This run uses the IHP SG13G2 PDK with a modified .lib file. The gates' delay, capacitance and power values were changed, so the results differ from those of the original IHP SG13G2. The other PDK files (.lef, .gds, wire RC) are unchanged.

==> config.mk <==
export PLATFORM = ihp-sg13g2
export DESIGN_NAME = xfer_req_mux
export DESIGN_NICKNAME = d
export VERILOG_FILES = /design/src/rtl/xfer_req_mux.sv
export SDC_FILE = /design/constraint.sdc
export NUM_CORES = 1
export LEC_CHECK = 0
export BUFFER_PORTS_ARGS = -buffer_cell sg13g2_buf_4
export CORE_ASPECT_RATIO = 1.25
export CORE_UTILIZATION = 50
export CTS_CLUSTER_DIAMETER = 100
export CTS_CLUSTER_SIZE = 5
export DETAILED_ROUTE_END_ITERATION = 12
export GPL_TIMING_DRIVEN = 0
export HOLD_SLACK_MARGIN = 0.03
export LIB_FILES = /design/modified/sg13g2_stdcell_typ_1p20V_25C.lib
export PLACE_DENSITY_LB_ADDON = 0.08
export SLEW_MARGIN = 0
export SYNTH_ARGS = -nofsm -noshare
export SYNTH_HDL_FRONTEND = slang
export SYNTH_SLANG_ARGS = --single-unit
==> constraint.sdc <==
create_clock -name clk -period 0.9 [get_ports clk]
set_input_delay 0.045 -clock clk [delete_from_list [all_inputs] [get_ports clk]]
set_output_delay 0.045 -clock clk [all_outputs]
set_load 0.03 [all_outputs]
==> src/rtl/xfer_req_mux.sv <==
// Multi-channel transfer-request multiplexer: per-channel FIFOs, round-robin
// arbitration and optional splitting of long requests into MAX_BURST bursts.
module xfer_req_mux #(
  parameter int NUM_CH     = 4,
  parameter int LEN_W      = 4,
  parameter int ADDR_W     = 8,
  parameter int FIFO_DEPTH = 4,
  parameter int MAX_BURST  = 4,
  localparam int CH_W      = (NUM_CH > 1) ? $clog2(NUM_CH) : 1
) (
  input  logic                       clk,
  input  logic                       nrst,
  input  logic [NUM_CH-1:0]          in_valid,
  output logic [NUM_CH-1:0]          in_ready,
  input  logic [NUM_CH*LEN_W-1:0]    in_length,
  input  logic [NUM_CH*ADDR_W-1:0]   in_source,
  input  logic [NUM_CH*ADDR_W-1:0]   in_destination,
  output logic                       out_valid,
  input  logic                       out_ready,
  output logic [LEN_W-1:0]           out_length,
  output logic [ADDR_W-1:0]          out_source,
  output logic [ADDR_W-1:0]          out_destination,
  output logic [CH_W-1:0]            out_ch,
  output logic                       out_last,
  output logic [7:0]                 drop_cnt
);

  localparam int PTR_W = $clog2(FIFO_DEPTH);
  localparam int ENT_W = LEN_W + 2 * ADDR_W;
  localparam int SUM_W = 9 + $clog2(NUM_CH + 1);
  localparam logic [LEN_W-1:0]  BURST_LEN  = LEN_W'(MAX_BURST);
  localparam logic [ADDR_W-1:0] BURST_ADDR = ADDR_W'(MAX_BURST);
  localparam logic [CH_W-1:0]   LAST_CH    = CH_W'(NUM_CH - 1);

  typedef enum logic {IDLE, ISSUE} state_e;

  logic [NUM_CH-1:0] full, not_empty, push, pop, drop;
  logic [ENT_W-1:0]  head [NUM_CH];

  generate
    for (genvar gi = 0; gi < NUM_CH; gi++) begin : g_fifo
      logic [ENT_W-1:0] mem_q [FIFO_DEPTH];
      logic [PTR_W-1:0] wr_ptr_q, rd_ptr_q;
      logic [PTR_W:0]   cnt_q;
      logic [LEN_W-1:0] len_in;

      assign len_in        = in_length[gi*LEN_W +: LEN_W];
      assign full[gi]      = (cnt_q == (PTR_W+1)'(FIFO_DEPTH));
      assign not_empty[gi] = (cnt_q != '0);
      assign in_ready[gi]  = ~full[gi];
      // Zero-length requests complete the handshake but never reach the FIFO.
      assign push[gi]      = in_valid[gi] & ~full[gi] & (len_in != '0);
      assign drop[gi]      = in_valid[gi] & ~full[gi] & (len_in == '0);
      assign head[gi]      = mem_q[rd_ptr_q];

      always_ff @(posedge clk) begin
        if (push[gi]) begin
          mem_q[wr_ptr_q] <= {len_in, in_source[gi*ADDR_W +: ADDR_W],
                              in_destination[gi*ADDR_W +: ADDR_W]};
        end
      end

      always_ff @(posedge clk or negedge nrst) begin
        if (!nrst) begin
          wr_ptr_q <= '0;
          rd_ptr_q <= '0;
          cnt_q    <= '0;
        end else begin
          if (push[gi]) wr_ptr_q <= wr_ptr_q + PTR_W'(1);
          if (pop[gi])  rd_ptr_q <= rd_ptr_q + PTR_W'(1);
          case ({push[gi], pop[gi]})
            2'b10:   cnt_q <= cnt_q + (PTR_W+1)'(1);
            2'b01:   cnt_q <= cnt_q - (PTR_W+1)'(1);
            default: cnt_q <= cnt_q;
          endcase
        end
      end
    end
  endgenerate

  state_e            state_q, state_d;
  logic [LEN_W-1:0]  rem_q, rem_d;
  logic [ADDR_W-1:0] src_q, src_d, dst_q, dst_d;
  logic [CH_W-1:0]   ch_q, ch_d, last_grant_q, last_grant_d, grant_ch, idx;
  logic [7:0]        drop_cnt_q, drop_cnt_d;
  logic [SUM_W-1:0]  drop_sum;
  logic              grant_found, burst_last, fire, load;

  // Round-robin search starting just after the previously loaded channel.
  always_comb begin
    grant_ch    = last_grant_q;
    grant_found = 1'b0;
    idx         = '0;
    for (int k = 1; k <= NUM_CH; k++) begin
      idx = CH_W'((int'(last_grant_q) + k) % NUM_CH);
      if (!grant_found && not_empty[idx]) begin
        grant_found = 1'b1;
        grant_ch    = idx;
      end
    end
  end

  always_comb begin
    drop_sum = SUM_W'(drop_cnt_q);
    for (int k = 0; k < NUM_CH; k++) begin
      drop_sum = drop_sum + SUM_W'(drop[k]);
    end
    drop_cnt_d = (drop_sum > SUM_W'(255)) ? 8'hFF : drop_sum[7:0];
  end

  assign burst_last = (MAX_BURST == 0) || (rem_q <= BURST_LEN);
  assign fire       = (state_q == ISSUE) && out_ready;
  assign load       = grant_found && ((state_q == IDLE) || (fire && burst_last));

  always_ff @(posedge clk or negedge nrst) begin
    if (!nrst) begin
      state_q      <= IDLE;
      rem_q        <= '0;
      src_q        <= '0;
      dst_q        <= '0;
      ch_q         <= '0;
      last_grant_q <= LAST_CH;
      drop_cnt_q   <= '0;
    end else begin
      state_q      <= state_d;
      rem_q        <= rem_d;
      src_q        <= src_d;
      dst_q        <= dst_d;
      ch_q         <= ch_d;
      last_grant_q <= last_grant_d;
      drop_cnt_q   <= drop_cnt_d;
    end
  end

  always_comb begin
    state_d      = state_q;
    rem_d        = rem_q;
    src_d        = src_q;
    dst_d        = dst_q;
    ch_d         = ch_q;
    last_grant_d = last_grant_q;
    pop          = '0;
    if (load) begin
      state_d                = ISSUE;
      {rem_d, src_d, dst_d}  = head[grant_ch];
      ch_d                   = grant_ch;
      last_grant_d           = grant_ch;
      pop[grant_ch]          = 1'b1;
    end else if (fire) begin
      if (burst_last) begin
        state_d = IDLE;
      end else begin
        rem_d = rem_q - BURST_LEN;
        src_d = src_q + BURST_ADDR;
        dst_d = dst_q + BURST_ADDR;
      end
    end
  end

  always_comb begin
    out_valid       = (state_q == ISSUE);
    out_last        = (state_q == ISSUE) && burst_last;
    out_length      = '0;
    if (state_q == ISSUE) out_length = burst_last ? rem_q : BURST_LEN;
    out_source      = src_q;
    out_destination = dst_q;
    out_ch          = ch_q;
    drop_cnt        = drop_cnt_q;
  end

endmodule

==> ihp-sg13g2_excerpts/config.mk <==
# From ihp-sg13g2/config.mk (excerpt)
# A value set with ?= is a default, which the design's own settings replace.
export DONT_USE_CELLS += \
sg13g2_lgcp_1 \
sg13g2_sighold \
sg13g2_slgcp_1 \
sg13g2_dfrbp_2
export MIN_ROUTING_LAYER    ?= Metal2
export MAX_ROUTING_LAYER    ?= Metal5
==> ihp-sg13g2_excerpts/tech.lef <==
# From ihp-sg13g2/lef/sg13g2_tech.lef (excerpt)
LAYER Metal2
  TYPE ROUTING ;
  DIRECTION VERTICAL ;
  PITCH 0.48 ;
  WIDTH 0.20 ;
END Metal2
LAYER Metal3
  TYPE ROUTING ;
  DIRECTION HORIZONTAL ;
  PITCH 0.42 ;
  WIDTH 0.20 ;
END Metal3
LAYER Metal4
  TYPE ROUTING ;
  DIRECTION VERTICAL ;
  PITCH 0.48 ;
  WIDTH 0.20 ;
END Metal4
LAYER Metal5
  TYPE ROUTING ;
  DIRECTION HORIZONTAL ;
  PITCH 0.42 ;
  WIDTH 0.20 ;
END Metal5
# From ihp-sg13g2/lef/sg13g2_stdcell.lef (excerpt)
SITE CoreSite
  CLASS CORE ;
  SIZE 0.48 BY 3.78 ;
END CoreSite
==> ihp-sg13g2_excerpts/setRC.tcl <==
# From ihp-sg13g2/setRC.tcl (excerpt)
# kohm/um and pF/um, for estimates until the routed wires are extracted.
set_layer_rc -layer Metal2 -resistance 2.53519E-03 -capacitance 1.69121E-04
set_layer_rc -layer Metal3 -resistance 1.54329E-03 -capacitance 1.82832E-04
set_layer_rc -layer Metal4 -resistance 6.31424E-04 -capacitance 1.66454E-04
set_layer_rc -layer Metal5 -resistance 6.84051E-04 -capacitance 8.57431E-05
set_wire_rc -signal -resistance 2.07259E-03 -capacitance 1.73072E-04
set_wire_rc -clock -resistance 2.48603E-03 -capacitance 1.44812E-04
==> ihp-sg13g2_excerpts/modified/cells.lib <==
/* Modified .lib (not the original IHP SG13G2 values) */
/* Excerpt of the modified library that the flow read. Cells: for some kinds of gate, the type with
   the most instances after synthesis (run 1). It also covers part of the worst setup path after
   layout (run 1). Delay tables are given for some arcs of that path, cut to the rows and columns
   near its slews and loads. Of an arc's conditions, only those that set its delay on the path are
   kept. The other tables are samples, cut to their first index points. Everything else is left out.
   */
/* /design/modified/sg13g2_stdcell_typ_1p20V_25C.lib (modified) */
library (sg13g2_stdcell_typ_1p20V_25C) {
  delay_model : table_lookup;
  capacitive_load_unit (1,pf);
  leakage_power_unit : "1pW";
  time_unit : "1ns";
  voltage_unit : "1V";
  input_threshold_pct_fall : 50;
  input_threshold_pct_rise : 50;
  nom_voltage : 1.2;
  output_threshold_pct_fall : 50;
  output_threshold_pct_rise : 50;
  slew_lower_threshold_pct_fall : 20;
  slew_lower_threshold_pct_rise : 20;
  slew_upper_threshold_pct_fall : 80;
  slew_upper_threshold_pct_rise : 80;
  power_lut_template (POWER_7x7ds1) {
    variable_1 : input_transition_time;
    variable_2 : total_output_net_capacitance;
  }
  lu_table_template (TIMING_DELAY_7x7ds1) {
    variable_1 : input_net_transition;
    variable_2 : total_output_net_capacitance;
  }
  power_lut_template (passive_POWER_7x1ds1) {
    variable_1 : input_transition_time;
  }
  cell (sg13g2_a21oi_1) {
    area : 9.072;
    cell_leakage_power : 163.702;
    pin (Y) {
      direction : "output";
      function : "!((A1*A2)+B1)";
    }
    pin (A1) {
      direction : "input";
      capacitance : 0.00232072;
    }
    pin (A2) {
      direction : "input";
      capacitance : 0.00234811;
    }
    pin (B1) {
      direction : "input";
      capacitance : 0.00221628;
    }
  }
  cell (sg13g2_a221oi_1) {
    area : 14.5152;
    pin (Y) {
      direction : "output";
      function : "!((A1*A2)+(B1*B2)+C1)";
      timing () {
        related_pin : "A2";
        timing_sense : negative_unate;
        timing_type : combinational;
        when : "(A1 * B1 * !B2 * !C1)";
        cell_rise (TIMING_DELAY_7x7ds1) {
          index_1 ("0.0186, 0.0966");
          index_2 ("0.001, 0.0234");
          values ( \
            "0.0628691, 0.168688", \
            "0.0789106, 0.185396" \
          );
        }
      }
    }
    pin (A1) {
      direction : "input";
      capacitance : 0.00228424;
    }
    pin (A2) {
      direction : "input";
      capacitance : 0.0023119;
    }
    pin (B1) {
      direction : "input";
      capacitance : 0.00225189;
    }
    pin (B2) {
      direction : "input";
      capacitance : 0.00232585;
    }
    pin (C1) {
      direction : "input";
      capacitance : 0.00219904;
    }
  }
  cell (sg13g2_and2_1) {
    area : 9.072;
    cell_leakage_power : 156.875;
    pin (X) {
      direction : "output";
      function : "(A*B)";
      timing () {
        related_pin : "A";
        timing_sense : positive_unate;
        timing_type : combinational;
        cell_rise (TIMING_DELAY_7x7ds1) {
          index_1 ("0.0186, 0.0966");
          index_2 ("0.001, 0.0234, 0.039");
          values ( \
            "0.0430934, 0.0878033, 0.11621", \
            "0.0640167, 0.109359, 0.137717" \
          );
        }
      }
    }
    pin (A) {
      direction : "input";
      capacitance : 0.00190692;
    }
    pin (B) {
      direction : "input";
      capacitance : 0.00190209;
    }
  }
  cell (sg13g2_buf_1) {
    area : 7.2576;
    cell_leakage_power : 116.936;
    pin (X) {
      direction : "output";
      function : "A";
      internal_power () {
        related_pin : "A";
        rise_power (POWER_7x7ds1) {
          index_1 ("0.0186, 0.0966");
          index_2 ("0.001, 0.0234, 0.039");
          values ( \
            "0.00337151, 0.00361341, 0.0036072", \
            "0.0032114, 0.00340967, 0.00345499" \
          );
        }
      }
    }
    pin (A) {
      direction : "input";
      capacitance : 0.00160701;
    }
  }
  cell (sg13g2_buf_4) {
    area : 14.5152;
    pin (X) {
      direction : "output";
      function : "A";
      timing () {
        related_pin : "A";
        timing_sense : positive_unate;
        timing_type : combinational;
        cell_fall (TIMING_DELAY_7x7ds1) {
          index_1 ("0.0186, 0.0966");
          index_2 ("0.001, 0.0936");
          values ( \
            "0.0368423, 0.0747211", \
            "0.0589086, 0.0973824" \
          );
        }
      }
    }
    pin (A) {
      direction : "input";
      capacitance : 0.00262853;
    }
  }
  cell (sg13g2_dfrbpq_1) {
    area : 48.9888;
    cell_leakage_power : 587.093;
    pin (Q) {
      direction : "output";
      function : "IQ";
    }
    pin (CLK) {
      direction : "input";
      capacitance : 0.00288047;
      internal_power () {
        rise_power (passive_POWER_7x1ds1) {
          index_1 ("0.0186, 0.0966");
          values ( \
            "0.00762229, 0.00735574" \
          );
        }
      }
    }
    pin (D) {
      direction : "input";
      capacitance : 0.0014764;
    }
    pin (RESET_B) {
      direction : "input";
      capacitance : 0.00529013;
    }
    ff (IQ,IQN) {
      clear : "RESET_B'";
      clocked_on : "CLK";
      next_state : "D";
    }
  }
  cell (sg13g2_dfrbpq_2) {
    area : 50.8032;
    pin (Q) {
      direction : "output";
      function : "IQ";
      timing () {
        related_pin : "CLK";
        timing_sense : non_unate;
        timing_type : rising_edge;
        cell_fall (TIMING_DELAY_7x7ds1) {
          index_1 ("0.0186, 0.0966, 0.174");
          index_2 ("0.001, 0.0468, 0.078");
          values ( \
            "0.141777, 0.194794, 0.224594", \
            "0.173717, 0.226673, 0.256505", \
            "0.195235, 0.248186, 0.278022" \
          );
        }
      }
    }
    pin (CLK) {
      direction : "input";
      capacitance : 0.00289022;
    }
    pin (D) {
      direction : "input";
      capacitance : 0.00148021;
    }
    pin (RESET_B) {
      direction : "input";
      capacitance : 0.00533595;
    }
    ff (IQ,IQN) {
      clear : "RESET_B'";
      clocked_on : "CLK";
      next_state : "D";
    }
  }
  cell (sg13g2_inv_1) {
    area : 5.4432;
    cell_leakage_power : 67.4134;
    pin (Y) {
      direction : "output";
      function : "!(A)";
      timing () {
        related_pin : "A";
        timing_sense : negative_unate;
        timing_type : combinational;
        cell_rise (TIMING_DELAY_7x7ds1) {
          index_1 ("0.0186, 0.0966");
          index_2 ("0.001, 0.0234");
          values ( \
            "0.0119275, 0.0492402", \
            "0.0231034, 0.0738798" \
          );
        }
      }
    }
    pin (A) {
      direction : "input";
      capacitance : 0.00212191;
    }
  }
  cell (sg13g2_mux2_1) {
    area : 18.144;
    cell_leakage_power : 283.29;
    pin (X) {
      direction : "output";
      function : "(!S*A0)+(S*A1)";
      internal_power () {
        related_pin : "S";
        rise_power (POWER_7x7ds1) {
          index_1 ("0.0186, 0.0966, 0.174");
          index_2 ("0.001, 0.0234, 0.039");
          values ( \
            "0.00580913, 0.00605272, 0.00607032", \
            "0.00575068, 0.00598191, 0.00601928", \
            "0.00573071, 0.00591663, 0.00595605" \
          );
        }
      }
    }
    pin (A0) {
      direction : "input";
      capacitance : 0.00275274;
    }
    pin (A1) {
      direction : "input";
      capacitance : 0.00285576;
    }
    pin (S) {
      direction : "input";
      capacitance : 0.00499981;
    }
  }
  cell (sg13g2_mux4_1) {
    area : 38.1024;
    pin (X) {
      direction : "output";
      function : "(A0*(!S0*!S1))+(A1*(S0*!S1))+(A2*(!S0*S1))+(A3*(S0*S1))";
      timing () {
        related_pin : "S1";
        timing_sense : negative_unate;
        timing_type : combinational;
        when : "(A1 * !A3 * S0)";
        cell_rise (TIMING_DELAY_7x7ds1) {
          index_1 ("0.0186, 0.0966, 0.174");
          index_2 ("0.001, 0.0234");
          values ( \
            "0.0809461, 0.147912", \
            "0.109433, 0.175895", \
            "0.127811, 0.193929" \
          );
        }
      }
    }
    pin (A0) {
      direction : "input";
      capacitance : 0.00275458;
    }
    pin (A1) {
      direction : "input";
      capacitance : 0.00273214;
    }
    pin (A2) {
      direction : "input";
      capacitance : 0.00275324;
    }
    pin (A3) {
      direction : "input";
      capacitance : 0.00281438;
    }
    pin (S0) {
      direction : "input";
      capacitance : 0.00816629;
    }
    pin (S1) {
      direction : "input";
      capacitance : 0.00496787;
    }
  }
  cell (sg13g2_nand2_1) {
    area : 7.2576;
    cell_leakage_power : 60.1217;
    pin (Y) {
      direction : "output";
      function : "!(A*B)";
    }
    pin (A) {
      direction : "input";
      capacitance : 0.00259734;
    }
    pin (B) {
      direction : "input";
      capacitance : 0.00268031;
    }
  }
  cell (sg13g2_nand2_2) {
    area : 10.8864;
    pin (Y) {
      direction : "output";
      function : "!(A*B)";
      timing () {
        related_pin : "A";
        timing_sense : negative_unate;
        timing_type : combinational;
        cell_fall (TIMING_DELAY_7x7ds1) {
          index_1 ("0.0186, 0.0966, 0.174");
          index_2 ("0.001, 0.0468, 0.078");
          values ( \
            "0.0241503, 0.111784, 0.169637", \
            "0.0423379, 0.1478, 0.206356", \
            "0.0525997, 0.179083, 0.241232" \
          );
        }
      }
    }
    pin (A) {
      direction : "input";
      capacitance : 0.00503246;
    }
    pin (B) {
      direction : "input";
      capacitance : 0.00514182;
    }
  }
  cell (sg13g2_nor2_1) {
    area : 7.2576;
    cell_leakage_power : 115.264;
    pin (Y) {
      direction : "output";
      function : "!(A+B)";
      timing () {
        related_pin : "A";
        timing_sense : negative_unate;
        timing_type : combinational;
        cell_rise (TIMING_DELAY_7x7ds1) {
          index_1 ("0.0186, 0.0966");
          index_2 ("0.001, 0.0234");
          values ( \
            "0.0218129, 0.0899168", \
            "0.0341175, 0.106101" \
          );
        }
      }
    }
    pin (A) {
      direction : "input";
      capacitance : 0.00258458;
    }
    pin (B) {
      direction : "input";
      capacitance : 0.0024812;
    }
  }
  cell (sg13g2_o21ai_1) {
    area : 9.072;
    cell_leakage_power : 100.046;
    pin (Y) {
      direction : "output";
      function : "!((A1+A2)*B1)";
      timing () {
        related_pin : "B1";
        timing_sense : negative_unate;
        timing_type : combinational;
        when : "(!A1 * A2)";
        cell_fall (TIMING_DELAY_7x7ds1) {
          index_1 ("0.0186, 0.0966");
          index_2 ("0.001, 0.0234, 0.039");
          values ( \
            "0.0177088, 0.0727442, 0.110017", \
            "0.0297648, 0.0956449, 0.133479" \
          );
        }
      }
    }
    pin (A1) {
      direction : "input";
      capacitance : 0.00266352;
    }
    pin (A2) {
      direction : "input";
      capacitance : 0.00263907;
    }
    pin (B1) {
      direction : "input";
      capacitance : 0.00253561;
    }
  }
  cell (sg13g2_or2_1) {
    area : 9.072;
    cell_leakage_power : 173.491;
    pin (X) {
      direction : "output";
      function : "(A+B)";
    }
    pin (A) {
      direction : "input";
      capacitance : 0.00195031;
    }
    pin (B) {
      direction : "input";
      capacitance : 0.00181472;
    }
  }
  cell (sg13g2_or3_1) {
    area : 12.7008;
    pin (X) {
      direction : "output";
      function : "(A+B+C)";
      timing () {
        related_pin : "B";
        timing_sense : positive_unate;
        timing_type : combinational;
        cell_fall (TIMING_DELAY_7x7ds1) {
          index_1 ("0.0186, 0.0966");
          index_2 ("0.001, 0.0234");
          values ( \
            "0.0819885, 0.12998", \
            "0.100014, 0.148177" \
          );
        }
      }
    }
    pin (A) {
      direction : "input";
      capacitance : 0.00204944;
    }
    pin (B) {
      direction : "input";
      capacitance : 0.00199683;
    }
    pin (C) {
      direction : "input";
      capacitance : 0.00189843;
    }
  }
  cell (sg13g2_tiehi) {
    area : 7.2576;
    cell_leakage_power : 76.0666;
    pin (L_HI) {
      direction : "output";
      function : "1";
    }
  }
  cell (sg13g2_xnor2_1) {
    area : 14.5152;
    cell_leakage_power : 157.761;
    pin (Y) {
      direction : "output";
      function : "!(A^B)";
      timing () {
        related_pin : "A";
        timing_sense : non_unate;
        timing_type : combinational;
        cell_rise (TIMING_DELAY_7x7ds1) {
          index_1 ("0.0186, 0.0966, 0.174");
          index_2 ("0.001, 0.0234, 0.039");
          values ( \
            "0.0462367, 0.158453, 0.234895", \
            "0.0696471, 0.185796, 0.262547", \
            "0.0841901, 0.209412, 0.286827" \
          );
        }
      }
    }
    pin (A) {
      direction : "input";
      capacitance : 0.004385;
    }
    pin (B) {
      direction : "input";
      capacitance : 0.00396888;
    }
  }
}
The following results are with the modified .lib, not the original.
# --- Word level (Yosys, flattened, before mapping) ---
# Memories as Yosys holds them, arrays and structs flattened.
# Cells that the tools add are included.
# Widths: inputs -> output; s select.
totals:
  output_inout_bits: 36
  regBits: 61
  input_bits: 87
  ram_bits: 320
  memories: 4
op_classes:
  reduce_logical: 32
  order_cmp: 9
  add_sub_neg: 27
  eq_ne: 13
  muxes: 49
  n_bitwise: 18
mem_list:
  columns: ["name", "depth", "word_bits", "read_ports", "rd_ports_with_merged_regs", "wr", "line_no", "rtl"]
  rows:
  - ["g_fifo[0].mem_q", 4, 20, 1, 0, 1, "42", "logic [ENT_W-1:0] mem_q [FIFO_DEPTH];"]
  - ["g_fifo[1].mem_q", 4, 20, 1, 0, 1, "42", null]
  - ["g_fifo[2].mem_q", 4, 20, 1, 0, 1, "42", null]
  - ["g_fifo[3].mem_q", 4, 20, 1, 0, 1, "42", null]
op_table:
  columns: ["cell", "n"]
  rows:
  - ["$mux 8", 7]
  - ["$bmux 20 s2", 1]
  - ["$mux 20", 2]
  - ["$mux 4", 6]
  - ["$pmux 3 s2", 4]
  - ["$add 2x1->2 const B", 10]
  - ["$mux 1", 20]
  - ["$add 8x3->8 const B", 2]
  - ["$logic_not 4->1", 4]
  - ["$reduce_bool 4->1", 4]
  - ["$lt 2x3->1 const B", 5]
  - ["$add 11x1->12", 1]
  - ["$add 3x1->3 const B", 4]
  - ["$and 1x1->1", 12]
  - ["$eq 3x3->1 const B", 4]
  - ["$gt 12x8->1 const B", 1]
  - ["$reduce_bool 2->1", 6]
  - ["$reduce_bool 3->1", 4]
  - ["$sub 3x1->3 const B", 4]
  - ["$add 10x1->11", 1]
  - ["$add 9x1->10", 1]
  - ["$add 8x1->9", 1]
  - ["$bmux 1 s2", 4]
  - ["$eq 2x1->1 const B", 4]
  - ["15 further kinds", 36]

# --- Longest topological paths before layout ---
# Gate-level depths: netlist (run 1).
logic_depth:
  ltp_word: 20
  ltp_mapped: 12
  depth_no_buf: 8

# --- Least setup slack after synthesis (run 1) ---
# OpenSTA, ideal clock, no wires.
synth_path:
  path_type: "register to register"
  startpoint: "register g_fifo[1].rd_ptr_q[0]"
  endpoint: "register dst_q[0] (netlist: out_destination[0])"
  required_time_ns: 0.798
  path_slack_ns: -0.080
  period_less_slack_ns: 0.980
  stages_incl_launch_ff: 6
  arrival_time_ns: 0.878
  setup_time_ns: 0.102
  cell_sequence: "dfrbpq_1 -> buf_1 -> buf_1 -> mux4_1 -> mux4_1 -> mux2_1"
synth_via:
  elab_chain_cells: 5
synth_rtl:
  columns: ["item", "line_no", "rtl"]
  rows:
  - ["start, declared", "43", "logic [PTR_W-1:0] wr_ptr_q, rd_ptr_q;"]
  - ["start signal, assigned", "70", "if (pop[gi]) rd_ptr_q <= rd_ptr_q + PTR_W'(1);"]
  - ["$mem_v2 4x20", null, null]
  - ["$bmux 20 s2", "145", "{rem_d, src_d, dst_d} = head[grant_ch];"]
  - ["$mux 20 (not written as such) (2 in a row)", "145", null]
  - ["$mux 8", "143", "if (load) begin"]
  - ["end signal, assigned", "128", "dst_q <= dst_d;"]
  - ["end, declared", "83", "logic [ADDR_W-1:0] src_q, src_d, dst_q, dst_d;"]
# No other way between the ends. The select of a mux whose other input is x is not followed.
# A chain may end at the register's enable or synchronous reset.

# --- Final worst setup path (run 1) ---
layout_path:
  startpoint: "register g_fifo[3].cnt_q[1]"
  endpoint: "register dst_q[6] (netlist: out_destination[6])"
layout_via:
  elab_chain_cells: 18
  elab_cells_between_ends: 32
layout_rtl:
  columns: ["item", "line_no", "rtl"]
  rows:
  - ["start, declared", "44", "logic [PTR_W:0] cnt_q;"]
  - ["start signal, assigned", "72", "2'b10: cnt_q <= cnt_q + (PTR_W+1)'(1);"]
  - ["start signal, assigned", "73", "2'b01: cnt_q <= cnt_q - (PTR_W+1)'(1);"]
  - ["start signal, assigned", "74", "default: cnt_q <= cnt_q;"]
  - ["$reduce_bool 3->1 (*)", "49", "assign not_empty[gi] = (cnt_q != '0);"]
  - ["$bmux 1 s2", "96", "if (!grant_found && not_empty[idx]) begin"]
  - ["$mux 1 (not written as such)", "96", null]
  - ["$mux 1", "96", null]
  - ["$logic_not 1->1", "96", null]
  - ["$logic_and 1x1->1", "96", null]
  - ["$mux 1", "96", null]
  - ["$logic_not 1->1", "96", null]
  - ["$logic_and 1x1->1", "96", null]
  - ["$mux 1", "96", null]
  - ["$logic_not 1->1", "96", null]
  - ["$logic_and 1x1->1", "96", null]
  - ["$mux 2", "96", null]
  - ["$not 2->3 (not written as such)", "145", null]
  - ["$bmux 20 s2", "145", null]
  - ["$mux 20 (not written as such) (2 in a row)", "145", null]
  - ["$mux 8", "143", null]
# Mark *: on every way between the ends. The rest lies on a longest branch, timed or not. The select of a mux whose other input is x is not followed.

# --- Cells and area after synthesis (run 1), for the excerpt's cell types ---
synth_cells_by_type:
  columns: ["cell_type", "n", "total_area_um2"]
  rows:
  - ["dfrbpq_1", 381, 18664.7]
  - ["mux2_1", 333, 6042.0]
  - ["mux4_1", 100, 3810.2]
  - ["buf_1", 88, 638.7]
  - ["nand2_1", 46, 333.8]
  - ["xnor2_1", 35, 508.0]
  - ["o21ai_1", 30, 272.2]
  - ["nor2_1", 23, 166.9]
  - ["a21oi_1", 15, 136.1]
  - ["inv_1", 15, 81.6]
  - ["and2_1", 8, 72.6]
  - ["or2_1", 6, 54.4]
  - ["buf_4", 5, 72.6]
  - ["a221oi_1", 4, 58.1]
  - ["or3_1", 3, 38.1]
  - ["nand2_2", 2, 21.8]
  - ["tiehi", 1, 7.3]
  - ["types not in the excerpt (19)", 109, 1188.2]
  - ["total", 1204, 32167.3]

# --- Worst setup path after layout (run 1), arc by arc ---
# Loads are pin plus wire capacitance. Wire resistance can move a delay away from a plain table lookup.
layout_launch:
  path_type: "register to register"
  launch_clk_at_ns: 0.1520
layout_path_arcs:
  columns: ["cell_type", "pins", "edge_in_out", "wire_delay_in_ns", "input_slew_ns", "fanout", "output_load_pF", "arc_delay_ns"]
  rows:
  - ["dfrbpq_2", "CLK to Q", "rise to fall", 0.0000, 0.0122, 3, 0.0099, 0.1495]
  - ["or3_1", "B to X", "fall to fall", 0.0001, 0.0246, 4, 0.0154, 0.1141]
  - ["buf_1", "A to X", "fall to fall", 0.0004, 0.0460, 1, 0.0039, 0.0421]
  - ["a221oi_1", "A2 to Y", "fall to rise", 0.0000, 0.0135, 1, 0.0031, 0.0718]
  - ["a21o_1", "B1 to X", "rise to rise", 0.0000, 0.0572, 1, 0.0037, 0.0412]
  - ["o21ai_1", "B1 to Y", "rise to fall", 0.0000, 0.0165, 1, 0.0034, 0.0234]
  - ["buf_4", "A to X", "fall to fall", 0.0000, 0.0253, 2, 0.0166, 0.0450]
  - ["buf_16", "A to X", "fall to fall", 0.0003, 0.0160, 4, 0.0246, 0.0389]
  - ["buf_1", "A to X", "fall to fall", 0.0005, 0.0121, 2, 0.0116, 0.0447]
  - ["buf_8", "A to X", "fall to fall", 0.0002, 0.0262, 2, 0.0151, 0.0422]
  - ["buf_8", "A to X", "fall to fall", 0.0002, 0.0126, 2, 0.0099, 0.0374]
  - ["buf_8", "A to X", "fall to fall", 0.0001, 0.0113, 3, 0.0208, 0.0392]
  - ["buf_8", "A to X", "fall to fall", 0.0003, 0.0134, 8, 0.0782, 0.0501]
  - ["mux4_1", "S1 to X", "fall to rise", 0.0037, 0.0270, 1, 0.0119, 0.1166]
  - ["nand2_2", "A to Y", "rise to fall", 0.0002, 0.0576, 1, 0.0061, 0.0439]
  - ["o21ai_1", "B1 to Y", "fall to rise", 0.0001, 0.0320, 1, 0.0028, 0.0214]
layout_path_end:
  arrival_time_ns: 1.0797
  required_time_ns: 0.9505
  path_slack_ns: -0.1292

The following results are with the modified .lib, not the original.
==> impl_metrics.csv, run 1 <==
group,metric,value,unit
global_routing,grt.total_usage,0.0997,
floorplan,die_area,83400,um2
power_and_ir_drop,peakVddDrop,36.5,mV
critical_path,cp.arrival,1080,ps
final_layout,instances_no_fill,1979,
detailed_routing,drt-metal2-wl,34800,um
floorplan,rows,74,
clock_tree,clk_pin_slew_worst_paths,10,ps
critical_path,slowest_stage,"dfrbpq_2",
final_layout,drive_above_1_share,0.206,
final_layout,fin_util,0.703,
detailed_routing,via_count,11499,
critical_path,end_kind,"flip-flop",
detailed_routing,routed_wl,64500,um
sta,fmax,972,MHz
critical_path,crit_fanout,8,
detailed_routing,wl_per_cell,32.6,um
place,placedCellCount,1696,
critical_path,worst_path_largest_cell_delay,150,ps
final_layout,fillers,2514,
place,hpwl,47500,um
sta,post-route-worst-setup-slack,-129,ps
detailed_routing,via_per_inst,5.81,
sta,period_share,1.14,
yosys,synth_seq_cells,381,
power_and_ir_drop,p_leak,2000,nW
detailed_routing,drtAntennaViolNets,0,
outcome,violations,"max-fanout violations, negative setup slack",
global_routing,antenna_found_initial,0,
sta,relSlewSlack,0.913,
floorplan,ioPinCount,123,
final_layout,syn_to_final_growth,38.5,%
sta,fanout_violations,1,
yosys,seq_area_frac_synth,0.580,
floorplan,core_region_area,63400,um2
sta,setup_viol,45,
floorplan,nWellTaps,0,
detailed_routing,wl_metal4,1890,um
final_layout,final_nets,2060,
critical_path,cp_num_buf_inv,8,
critical_path,start_kind,"flip-flop",
yosys,ys_types,36,
critical_path,cp_common_cell,"buf_8",
final_layout,antenna_cells,0,
floorplan,die_w,262,um
sta,skew,3.83,ps
sta,timing.setup.tns,-3640,ps
floorplan,die_h,319,um
clock_tree,numCtsBuffers,94,
clock_tree,cts_tree,"built",
detailed_routing,drt-initial-drc-count,655,
final_layout,multiInputGateArea,12600,um2
yosys,synthesis.area,32200,um2
sta,post-route-min-period,1030,ps
flow_run,max_cap_viol_count,0,
clock_tree,ctsLongestPathBuffers,3,
sta,rsz0062_at_grt,"yes",
clock_tree,cts_root_buffer,"buf_16",
clock_tree,clkSinkCount,381,
critical_path,crit_type,"reg2reg",
detailed_routing,dr.pass1.iters,7,
worst_hold_path,min_path_type,"in2reg",
power_and_ir_drop,powerDensity,1420,nW/um2
floorplan,initial_core_util,0.508,
detailed_routing,drc,0,
outcome,status,"complete, but fails checks",
global_routing,grt_max_degree,17,
yosys,avgSynthCellArea,26.7,um2
clock_tree,clk_latency,150,ps
yosys,synthCells,1204,
critical_path,cp_cell_sequence,"or3_1 -> buf_1 -> a221oi_1 -> a21o_1 -> o21ai_1 -> buf_4 -> buf_16 -> buf_1 -> buf_8 -> buf_8 -> buf_8 -> buf_8 -> mux4_1 -> nand2_2 -> o21ai_1",
detailed_routing,dr_wl_metal3,27800,um
place,port_buffers,105,
global_routing,grt_first_pass_wirelength,94300,um
clock_tree,htree_levels,4,
place,finalWeightedCongestion,0.472,
sta,hold_viol,0,
sta,tightest_slew,218,ps
critical_path,crit_required,950,ps
sta,worst_hold_slack,64.2,ps
final_layout,final_cell_mix,"dfrbpq_1, mux2_1, tiehi",
final_layout,ff_latch_area,18700,um2
sta,drv_slew,0,
yosys,yosysWarningCount,1,
global_routing,grt-ovfl-total,0,
global_routing,grt_pass1_vias,12245,
final_layout,layout_commonest_cell,"dfrbpq_1",
critical_path,critical_path.top_delay_family,"buffers and inverters",
-- state kept, by name (all words and copies together) (netlist names) --
register         count
g_fifo.mem_q       320
drop_cnt             8
out_source           8
last_grant_q         2
out_valid            1
out_ch               2
rem_q                4
g_fifo.wr_ptr_q      8
g_fifo.cnt_q        12
out_destination      8
g_fifo.rd_ptr_q      8
-- metrics by stage --
| stage | cell area [um2] | total power, mW | setup slack (ps) |
|---|---|---|---|
| 6_report | 44500 | 63.1 | -129 |
| 3_3_place_gp | 36100 | 44.2 | -236 |
| 2_1_floorplan | 34500 | 38.6 | -19.4 |
| 4_1_cts | 43400 | 62.0 | -98.2 |
| 5_1_grt | 44500 | 66.4 | -190 |
| 3_5_place_dp | 36600 | 45.3 | -428 |
-- Yosys cell counts --
cell / number / area share
a21o_1: 5 / 0.0020
a21oi_1: 15 / 0.0042
a21oi_2: 1 / 0.00045
a221oi_1: 4 / 0.0018
a22oi_1: 5 / 0.0017
and2_1: 8 / 0.0023
and3_1: 2 / 0.00079
and4_1: 1 / 0.00045
buf_1: 88 / 0.020
buf_2: 24 / 0.0068
buf_4: 5 / 0.0023
buf_8: 1 / 0.00073
dfrbpq_1: 381 / 0.58
inv_1: 15 / 0.0025
mux2_1: 333 / 0.19
mux4_1: 100 / 0.12
nand2_1: 46 / 0.010
nand2_2: 2 / 0.00068
nand2b_1: 14 / 0.0039
nand3_1: 13 / 0.0037
nand3b_1: 3 / 0.0012
nand4_1: 6 / 0.0020
nor2_1: 23 / 0.0052
nor2b_1: 7 / 0.0020
nor3_1: 8 / 0.0023
nor3_2: 2 / 0.0010
nor4_1: 1 / 0.00034
nor4_2: 3 / 0.0020
o21ai_1: 30 / 0.0085
or2_1: 6 / 0.0017
or3_1: 3 / 0.0012
or4_1: 1 / 0.00045
tiehi: 1 / 0.00023
tielo: 1 / 0.00023
xnor2_1: 35 / 0.016
xor2_1: 11 / 0.0050
-- cell type report --
class	instances	area share
sequential	381	0.419
inverter	15	0.00183
timing repair buffer	365	0.118
buffer	107	0.0252
clock inverter	1	0.000244
clock buffer	101	0.0996
tie	321	0.0523
multi-input combinational	688	0.284
-- kinds of logic (layout without fill, tap and decap cells) --
logic type,Yosys count,in the layout,synth area share
AND/OR/NAND/NOR,149,149,0.0415
multiplexers,433,433,0.306
other,2,321,0.000451
AO/OA/AOI/OAI,60,60,0.0186
buffers and inverters,133,589,0.0322
flip-flops,381,381,0.580
XOR/XNOR,46,46,0.0208
-- where the power goes --
part / total [mW] / switching (mW) / internal, mW
Combinational: 21.4 / 10.4 / 11.0
Sequential: 26.9 / 2.89 / 24.0
Clock: 14.8 / 5.46 / 9.29
-- worst paths after layout --
kind / startpoint / endpoint / slack [ps] / depth (start not counted)
setup / recovery: g_fifo[3].cnt_q[1]$_DFFE_PN0P_ / out_destination[6]$_DFFE_PN0P_ / -130 / 15
hold / removal: in_length[11] / g_fifo[2].mem_q[3][19]$_DFFE_PP_ / 60 / 2
setup reg to reg: g_fifo[3].cnt_q[1]$_DFFE_PN0P_ / out_destination[6]$_DFFE_PN0P_ / -130 / 15
hold reg to reg: drop_cnt[2]$_DFF_PN0_ / drop_cnt[2]$_DFF_PN0_ / 220 / 2
max in group asynchronous: nrst / g_fifo[1].rd_ptr_q[1]$_DFFE_PN0P_ / 280 / 5
min in group asynchronous: nrst / g_fifo[0].wr_ptr_q[0]$_DFFE_PN0P_ / 130 / 2
-- what timing repair did --
action	4_1_cts	5_1_grt
cloned	0	0
pin swaps	25	25
endpoints found under the setup margin	338	311
gates resized for setup	174	115
endpoints found under the hold margin	229	1
hold buffers	64	1
setup buffers	77	63
-- metal layers --
layer | up-vias | global-route usage | share of wire
Metal2 | 5277 | 0.250 | 0.54
Metal4 | 0 | 0.00246 | 0.029
Metal3 | 205 | 0.156 | 0.43
Metal1 | 6017 | - | -
Metal5 | - | 0 | 0
Note: power is estimated with default switching activity, not from simulation.
==> run 2: changes to the inputs <==
Settings changed: CAP_MARGIN set to 20, CORE_ASPECT_RATIO 1.25 to not set.
Clock period 0.9 ns to 0.92 ns, I/O delays scaled along.
The following results are with the modified .lib, not the original.
==> run 2 against run 1 <==
Compared with the run above:
- the run still ends with max-fanout violations, negative setup slack unresolved
- final cell count decreased by 1.4%
- core utilization decreased by 0.66 points
- count of clock-buffer cells in the layout decreased by 3
- critical path depth decreased by 5
- maximum frequency decreased by 1.0%
- cell area decreased by 1.4%
- non-clock buffer count decreased by 24
- clock skew increased by 1.0 ps
- largest power group unchanged
==> impl_metrics.csv, run 2 (synthesized netlist as in run 1, its figures left out) <==
group,metric,value,unit
outcome,status,"complete, but fails checks",
outcome,violations,"max-fanout violations, negative setup slack",
critical_path,cp.arrival,1130,ps
clock_tree,ctsLongestPathBuffers,3,
final_layout,final_nets,2036,
place,finalWeightedCongestion,0.493,
worst_hold_path,min_path_type,"in2reg",
global_routing,antenna_found_initial,0,
clock_tree,htree_levels,4,
final_layout,regMostFlops,"g_fifo.mem_q",
floorplan,die_area,83300,um2
critical_path,start_kind,"flip-flop",
final_layout,layout_commonest_cell,"dfrbpq_1",
sta,worst_hold_slack,58.7,ps
clock_tree,cts_tree,"built",
place,port_buffers,105,
detailed_routing,drtAntennaViolNets,0,
detailed_routing,wl_per_cell,33.6,um
clock_tree,cts_root_buffer,"buf_8",
flow_run,max_cap_viol_count,0,
floorplan,die_h,289,um
critical_path,slowest_stage,"mux4_1",
critical_path,worst_path_largest_cell_delay,180,ps
floorplan,rows,66,
sta,tightest_slew,279,ps
critical_path,end_kind,"flip-flop",
detailed_routing,via_per_inst,5.75,
place,place_worst_setup_slack,-384,ps
clock_tree,clk_pin_slew_worst_paths,10,ps
detailed_routing,via_count,11232,
clock_tree,clk_latency,190,ps
final_layout,drive_above_1_share,0.194,
clock_tree,clkSinkCount,381,
sta,fanout_violations,1,
final_layout,final_cell_mix,"dfrbpq_1, mux2_1, tiehi",
final_layout,antenna_cells,0,
global_routing,grt_pass1_vias,12290,
sta,post-route-worst-setup-slack,-120,ps
final_layout,syn_to_final_growth,36.6,%
critical_path,cp_cell_sequence,"or3_1 -> nand3b_1 -> o21ai_1 -> a21o_1 -> buf_8 -> buf_16 -> buf_16 -> buf_2 -> mux4_1 -> mux2_1",
critical_path,crit_fanout,7,
sta,setup_viol,64,
sta,fmax,962,MHz
global_routing,grt_first_pass_wirelength,96100,um
critical_path,crit_required,1010,ps
final_layout,fin_util,0.696,
power_and_ir_drop,powerDensity,1390,nW/um2
detailed_routing,dr.pass1.iters,4,
power_and_ir_drop,peakVddDrop,16.5,mV
clock_tree,numCtsBuffers,94,
final_layout,stdcell_area,43900,um2
sta,skew,4.83,ps
floorplan,die_w,289,um
sta,hold_viol,0,
final_layout,largest_reg_flops,320,
sta,drv_slew,0,
sta,rsz0062_at_grt,"yes",
sta,period_share,1.13,
floorplan,initial_core_util,0.510,
place,placed_area,36600,um2
sta,post-route-min-period,1040,ps
floorplan,nWellTaps,0,
detailed_routing,routed_wl,65600,um
detailed_routing,drc,0,
critical_path,crit_type,"reg2reg",
critical_path,critical_path.top_delay_family,"multiplexers",
critical_path,cp_num_buf_inv,4,
power_and_ir_drop,p_leak,2010,nW
global_routing,grt-ovfl-total,0,
global_routing,grt.total_usage,0.102,
floorplan,core_region_area,63100,um2
place,hpwl,48700,um
final_layout,top_regs,"g_fifo.mem_q x320, g_fifo.cnt_q x12",
sta,relSlewSlack,0.889,
floorplan,ioPinCount,123,
detailed_routing,drt-initial-drc-count,471,
global_routing,grt_max_degree,17,
critical_path,cp_common_cell,"buf_16",
-- run 2: cell types whose count changed in the layout (fill, tap and decap cells not counted), moves of 6 or more --
cell,change
buf_8,-12
dlygate4sd3_1,+26
buf_16,-10
buf_4,-6
buf_2,+9
buf_1,-34
-- run 2: repair_timing --
action | CTS | global route
setup buffers | 45 | 28
endpoints found under the setup margin | 321 | 291
endpoints found under the hold margin | 307 | 1
hold buffers | 90 | 1
resized for setup | 156 | 65
pin swaps | 20 | 17
-- run 2: metrics by stage --
| step | instances | total power, mW | setup TNS, ps |
|---|---|---|---|
| 2_1_floorplan | 1523 | 37.8 | 0 |
| 3_3_place_gp | 1628 | 43.8 | -21650 |
| 3_5_place_dp | 1698 | 44.8 | -40960 |
| 4_1_cts | 1929 | 60.8 | -1980 |
| 5_1_grt | 1952 | 64.2 | -7680 |
| 6_report | 1952 | 61.0 | -2820 |
-- run 2: per-layer routing --
layer | wire length, um | vias up | share of wire | global-route usage
Metal2 | 35300 | 5142 | 0.54 | 0.246
Metal1 | - | 5962 | - | -
Metal4 | 905 | 2 | 0.014 | 0.00138
Metal5 | 33 | - | 0.00050 | 0
Metal3 | 29400 | 126 | 0.45 | 0.167
-- run 2: final cells by class --
type	count	area [um2]
Inverter	15	83.5
Clock inverter	1	10.9
Timing Repair Buffer	336	4770
Multi-Input combinational cell	688	12600
Sequential cell	381	18700
Tie cell	321	2330
Clock buffer	98	4390
Fill cell	2539	19200
Buffer	112	1080
-- run 2: path summary, 6_finish.rpt --
path / startpoint / end / cells past startpoint / slack (ps)
min in group asynchronous: nrst / out_destination[6]$_DFFE_PN0P_ / 3 / 170
max reg2reg: g_fifo[3].cnt_q[2]$_DFFE_PN0P_ / out_source[1]$_DFFE_PN0P_ / 10 / -120
min reg2reg: drop_cnt[7]$_DFF_PN0_ / drop_cnt[7]$_DFF_PN0_ / 1 / 230
min: in_length[1] / g_fifo[0].mem_q[0][17]$_DFFE_PP_ / 2 / 60
max: g_fifo[3].cnt_q[2]$_DFFE_PN0P_ / out_source[1]$_DFFE_PN0P_ / 10 / -120
max in group asynchronous: nrst / g_fifo[0].cnt_q[1]$_DFFE_PN0P_ / 5 / 360
-- run 2: worst register-to-register path, delay by kind of cell, from the launching register on --
family                 cells  stage delay, ps
multiplexers               2             280
AO/OA/AOI/OAI              2             120
AND/OR/NAND/NOR            2             230
flip-flops                 1             150
buffers and inverters      4             160
-- run 2: power breakdown --
part	total, mW	switching (mW)	internal, mW
Combinational	20.2	10.3	9.89
Sequential	26.4	2.89	23.5
Clock	14.4	5.42	9.01
Total	61.0	18.7	42.4
==> run 3: changes to the inputs <==
Settings changed: CTS_BUF_LIST set to sg13g2_buf_16.
The following results are with the modified .lib, not the original.
==> run 3 against run 2 <==
Compared with the run above:
- largest cell class unchanged
- routed wire length is 0.19% lower
- setup slack worse by 24 ps
- clock power hardly changed
- non-clock buffer count is 26 lower
- global-route usage decreased by 0.055 points
- the run still ends with max-fanout violations, negative setup slack unresolved
- combinational power is 3% higher
- maximum frequency decreased by 2.3%
- critical path depth is 2 higher
- final cell count fell by 1.3%
- sequential cell count stayed put
- via count about the same
- core utilization decreased by 0.46 points
==> impl_metrics.csv, run 3 (synthesized netlist as in run 1, its figures left out) <==
group,metric,value,unit
critical_path,worst_path_largest_cell_delay,150,ps
sta,timing.setup.tns,-2920,ps
critical_path,cp.arrival,1120,ps
floorplan,nWellTaps,0,
final_layout,final_nets,2010,
sta,worst_hold_slack,55.8,ps
final_layout,largest_reg_flops,320,
detailed_routing,via_per_inst,5.83,
floorplan,die_h,289,um
critical_path,cp_cell_sequence,"or3_1 -> buf_1 -> buf_1 -> a221oi_1 -> a21o_1 -> o21ai_1 -> buf_8 -> nand3b_1 -> buf_4 -> nand3_1 -> mux2_1 -> a21oi_1",
detailed_routing,drtAntennaViolNets,0,
critical_path,crit_type,"reg2reg",
clock_tree,ctsLongestPathBuffers,3,
clock_tree,htree_levels,4,
floorplan,ioPinCount,123,
sta,relSlewSlack,0.887,
clock_tree,clk_latency,150,ps
final_layout,top_regs,"g_fifo.mem_q x320, g_fifo.cnt_q x12",
detailed_routing,drc,0,
detailed_routing,routed_wl,65500,um
floorplan,core_region_area,63100,um2
detailed_routing,dr.pass1.iters,4,
critical_path,rrSetupSlack,-140,ps
sta,tightest_slew,284,ps
detailed_routing,drt-initial-drc-count,471,
detailed_routing,dr_wl_metal3,29500,um
worst_hold_path,min_path_type,"in2reg",
global_routing,grt_first_pass_wirelength,95400,um
sta,fmax,940,MHz
sta,post-route-worst-setup-slack,-144,ps
critical_path,slowest_stage,"dfrbpq_2",
detailed_routing,drt-metal2-wl,35000,um
critical_path,crit_required,970,ps
clock_tree,cts_tree,"built",
floorplan,rows,66,
floorplan,die_area,83300,um2
final_layout,stdcell_area,43700,um2
outcome,violations,"max-fanout violations, negative setup slack",
detailed_routing,wl_per_cell,34.0,um
place,finalWeightedCongestion,0.493,
detailed_routing,wl_metal4,1030,um
global_routing,antenna_found_initial,0,
sta,skew,4.56,ps
power_and_ir_drop,p_leak,2030,nW
clock_tree,clkSinkCount,381,
flow_run,max_cap_viol_count,0,
detailed_routing,via_count,11230,
clock_tree,clk_pin_slew_worst_paths,10,ps
place,placed_area,36600,um2
global_routing,grt_max_degree,17,
power_and_ir_drop,powerDensity,1410,nW/um2
critical_path,r2r_start,"g_fifo[3].cnt_q[2]$_DFFE_PN0P_",
final_layout,regMostFlops,"g_fifo.mem_q",
global_routing,grt-ovfl-total,0,
final_layout,antenna_cells,0,
floorplan,initial_core_util,0.510,
final_layout,fillers,2544,
final_layout,fin_util,0.692,
critical_path,crit_fanout,5,
place,placedCellCount,1698,
place,place_worst_setup_slack,-384,ps
clock_tree,numCtsBuffers,94,
final_layout,final_cell_mix,"dfrbpq_1, mux2_1, tiehi",
sta,rsz0062_at_grt,"yes",
critical_path,start_kind,"flip-flop",
place,port_buffers,105,
critical_path,path_depth,12,
global_routing,grt.total_usage,0.101,
critical_path,ff2ff_path_depth,12,
final_layout,drive_above_1_share,0.200,
power_and_ir_drop,power,61.7,mW
clock_tree,cts_root_buffer,"buf_16",
critical_path,cp_num_buf_inv,4,
sta,post-route-min-period,1060,ps
sta,hold_viol,0,
power_and_ir_drop,peakVddDrop,15.0,mV
sta,fanout_violations,1,
sta,period_share,1.16,
critical_path,end_kind,"flip-flop",
sta,setup_viol,43,
critical_path,cp_common_cell,"buf_1",
global_routing,grt_pass1_vias,12191,
critical_path,endpoint,"g_fifo[2].cnt_q[2]$_DFFE_PN0P_",
critical_path,critical_path.top_delay_family,"simple AND/OR/NAND/NOR gates",
final_layout,layout_commonest_cell,"dfrbpq_1",
final_layout,instances_no_fill,1926,
place,hpwl,48700,um
outcome,status,"complete, but fails checks",
floorplan,die_w,289,um
critical_path,r2r-end,"g_fifo[2].cnt_q[2]$_DFFE_PN0P_",
critical_path,startpoint,"g_fifo[3].cnt_q[2]$_DFFE_PN0P_",
sta,drv_slew,0,
final_layout,syn_to_final_growth,35.7,%
==> run 3: cell count changes in the layout (fill, tap and decap cells not counted), sizes merged <==
cell / delta
dlygate4sd3: -31
inv: +1
buf: +4
==> run 3: area by class of cell <==
cell class	instances	area, um2	share of cell area
inverter	15	81.6	0.00187
clock buffer	97	4400	0.101
buffer	110	1140	0.0262
tie	321	2330	0.0534
sequential	381	18700	0.428
clock inverter	2	16.3	0.000374
timing repair buffer	312	4390	0.101
multi-input combinational	688	12600	0.289
==> run 3: metal layers <==
metal	global-route usage	vias up	share of wire
Metal5	0	-	0.000092
Metal4	0.00164	2	0.016
Metal3	0.166	130	0.45
Metal2	0.244	5187	0.53
Metal1	-	5911	-
==> run 3: timing repair <==
action,in CTS,in global routing
setup buffers,46,38
hold buffers,60,0
setup endpoints to repair,320,278
gates resized for setup,158,86
pin swaps,16,31
hold endpoints to repair,210,0
cloned,0,0
==> run 3: where the power goes <==
part	internal [mW]	switching, mW
registers	23.5	2.89
logic	10.3	10.5
clock network	9.05	5.42
==> run 3: worst min path at each step <==
stage,from,to,cells after the start
floorplan,nrst,drop_cnt[0]$_DFF_PN0_,0
global placement,in_destination[27],g_fifo[3].mem_q[3][3]$_DFFE_PP_,2
detailed placement,in_destination[23],g_fifo[2].mem_q[2][7]$_DFFE_PP_,2
CTS,in_source[18],g_fifo[2].mem_q[2][10]$_DFFE_PP_,2
global route,in_source[18],g_fifo[2].mem_q[2][10]$_DFFE_PP_,2
finish,in_source[18],g_fifo[2].mem_q[2][10]$_DFFE_PP_,2
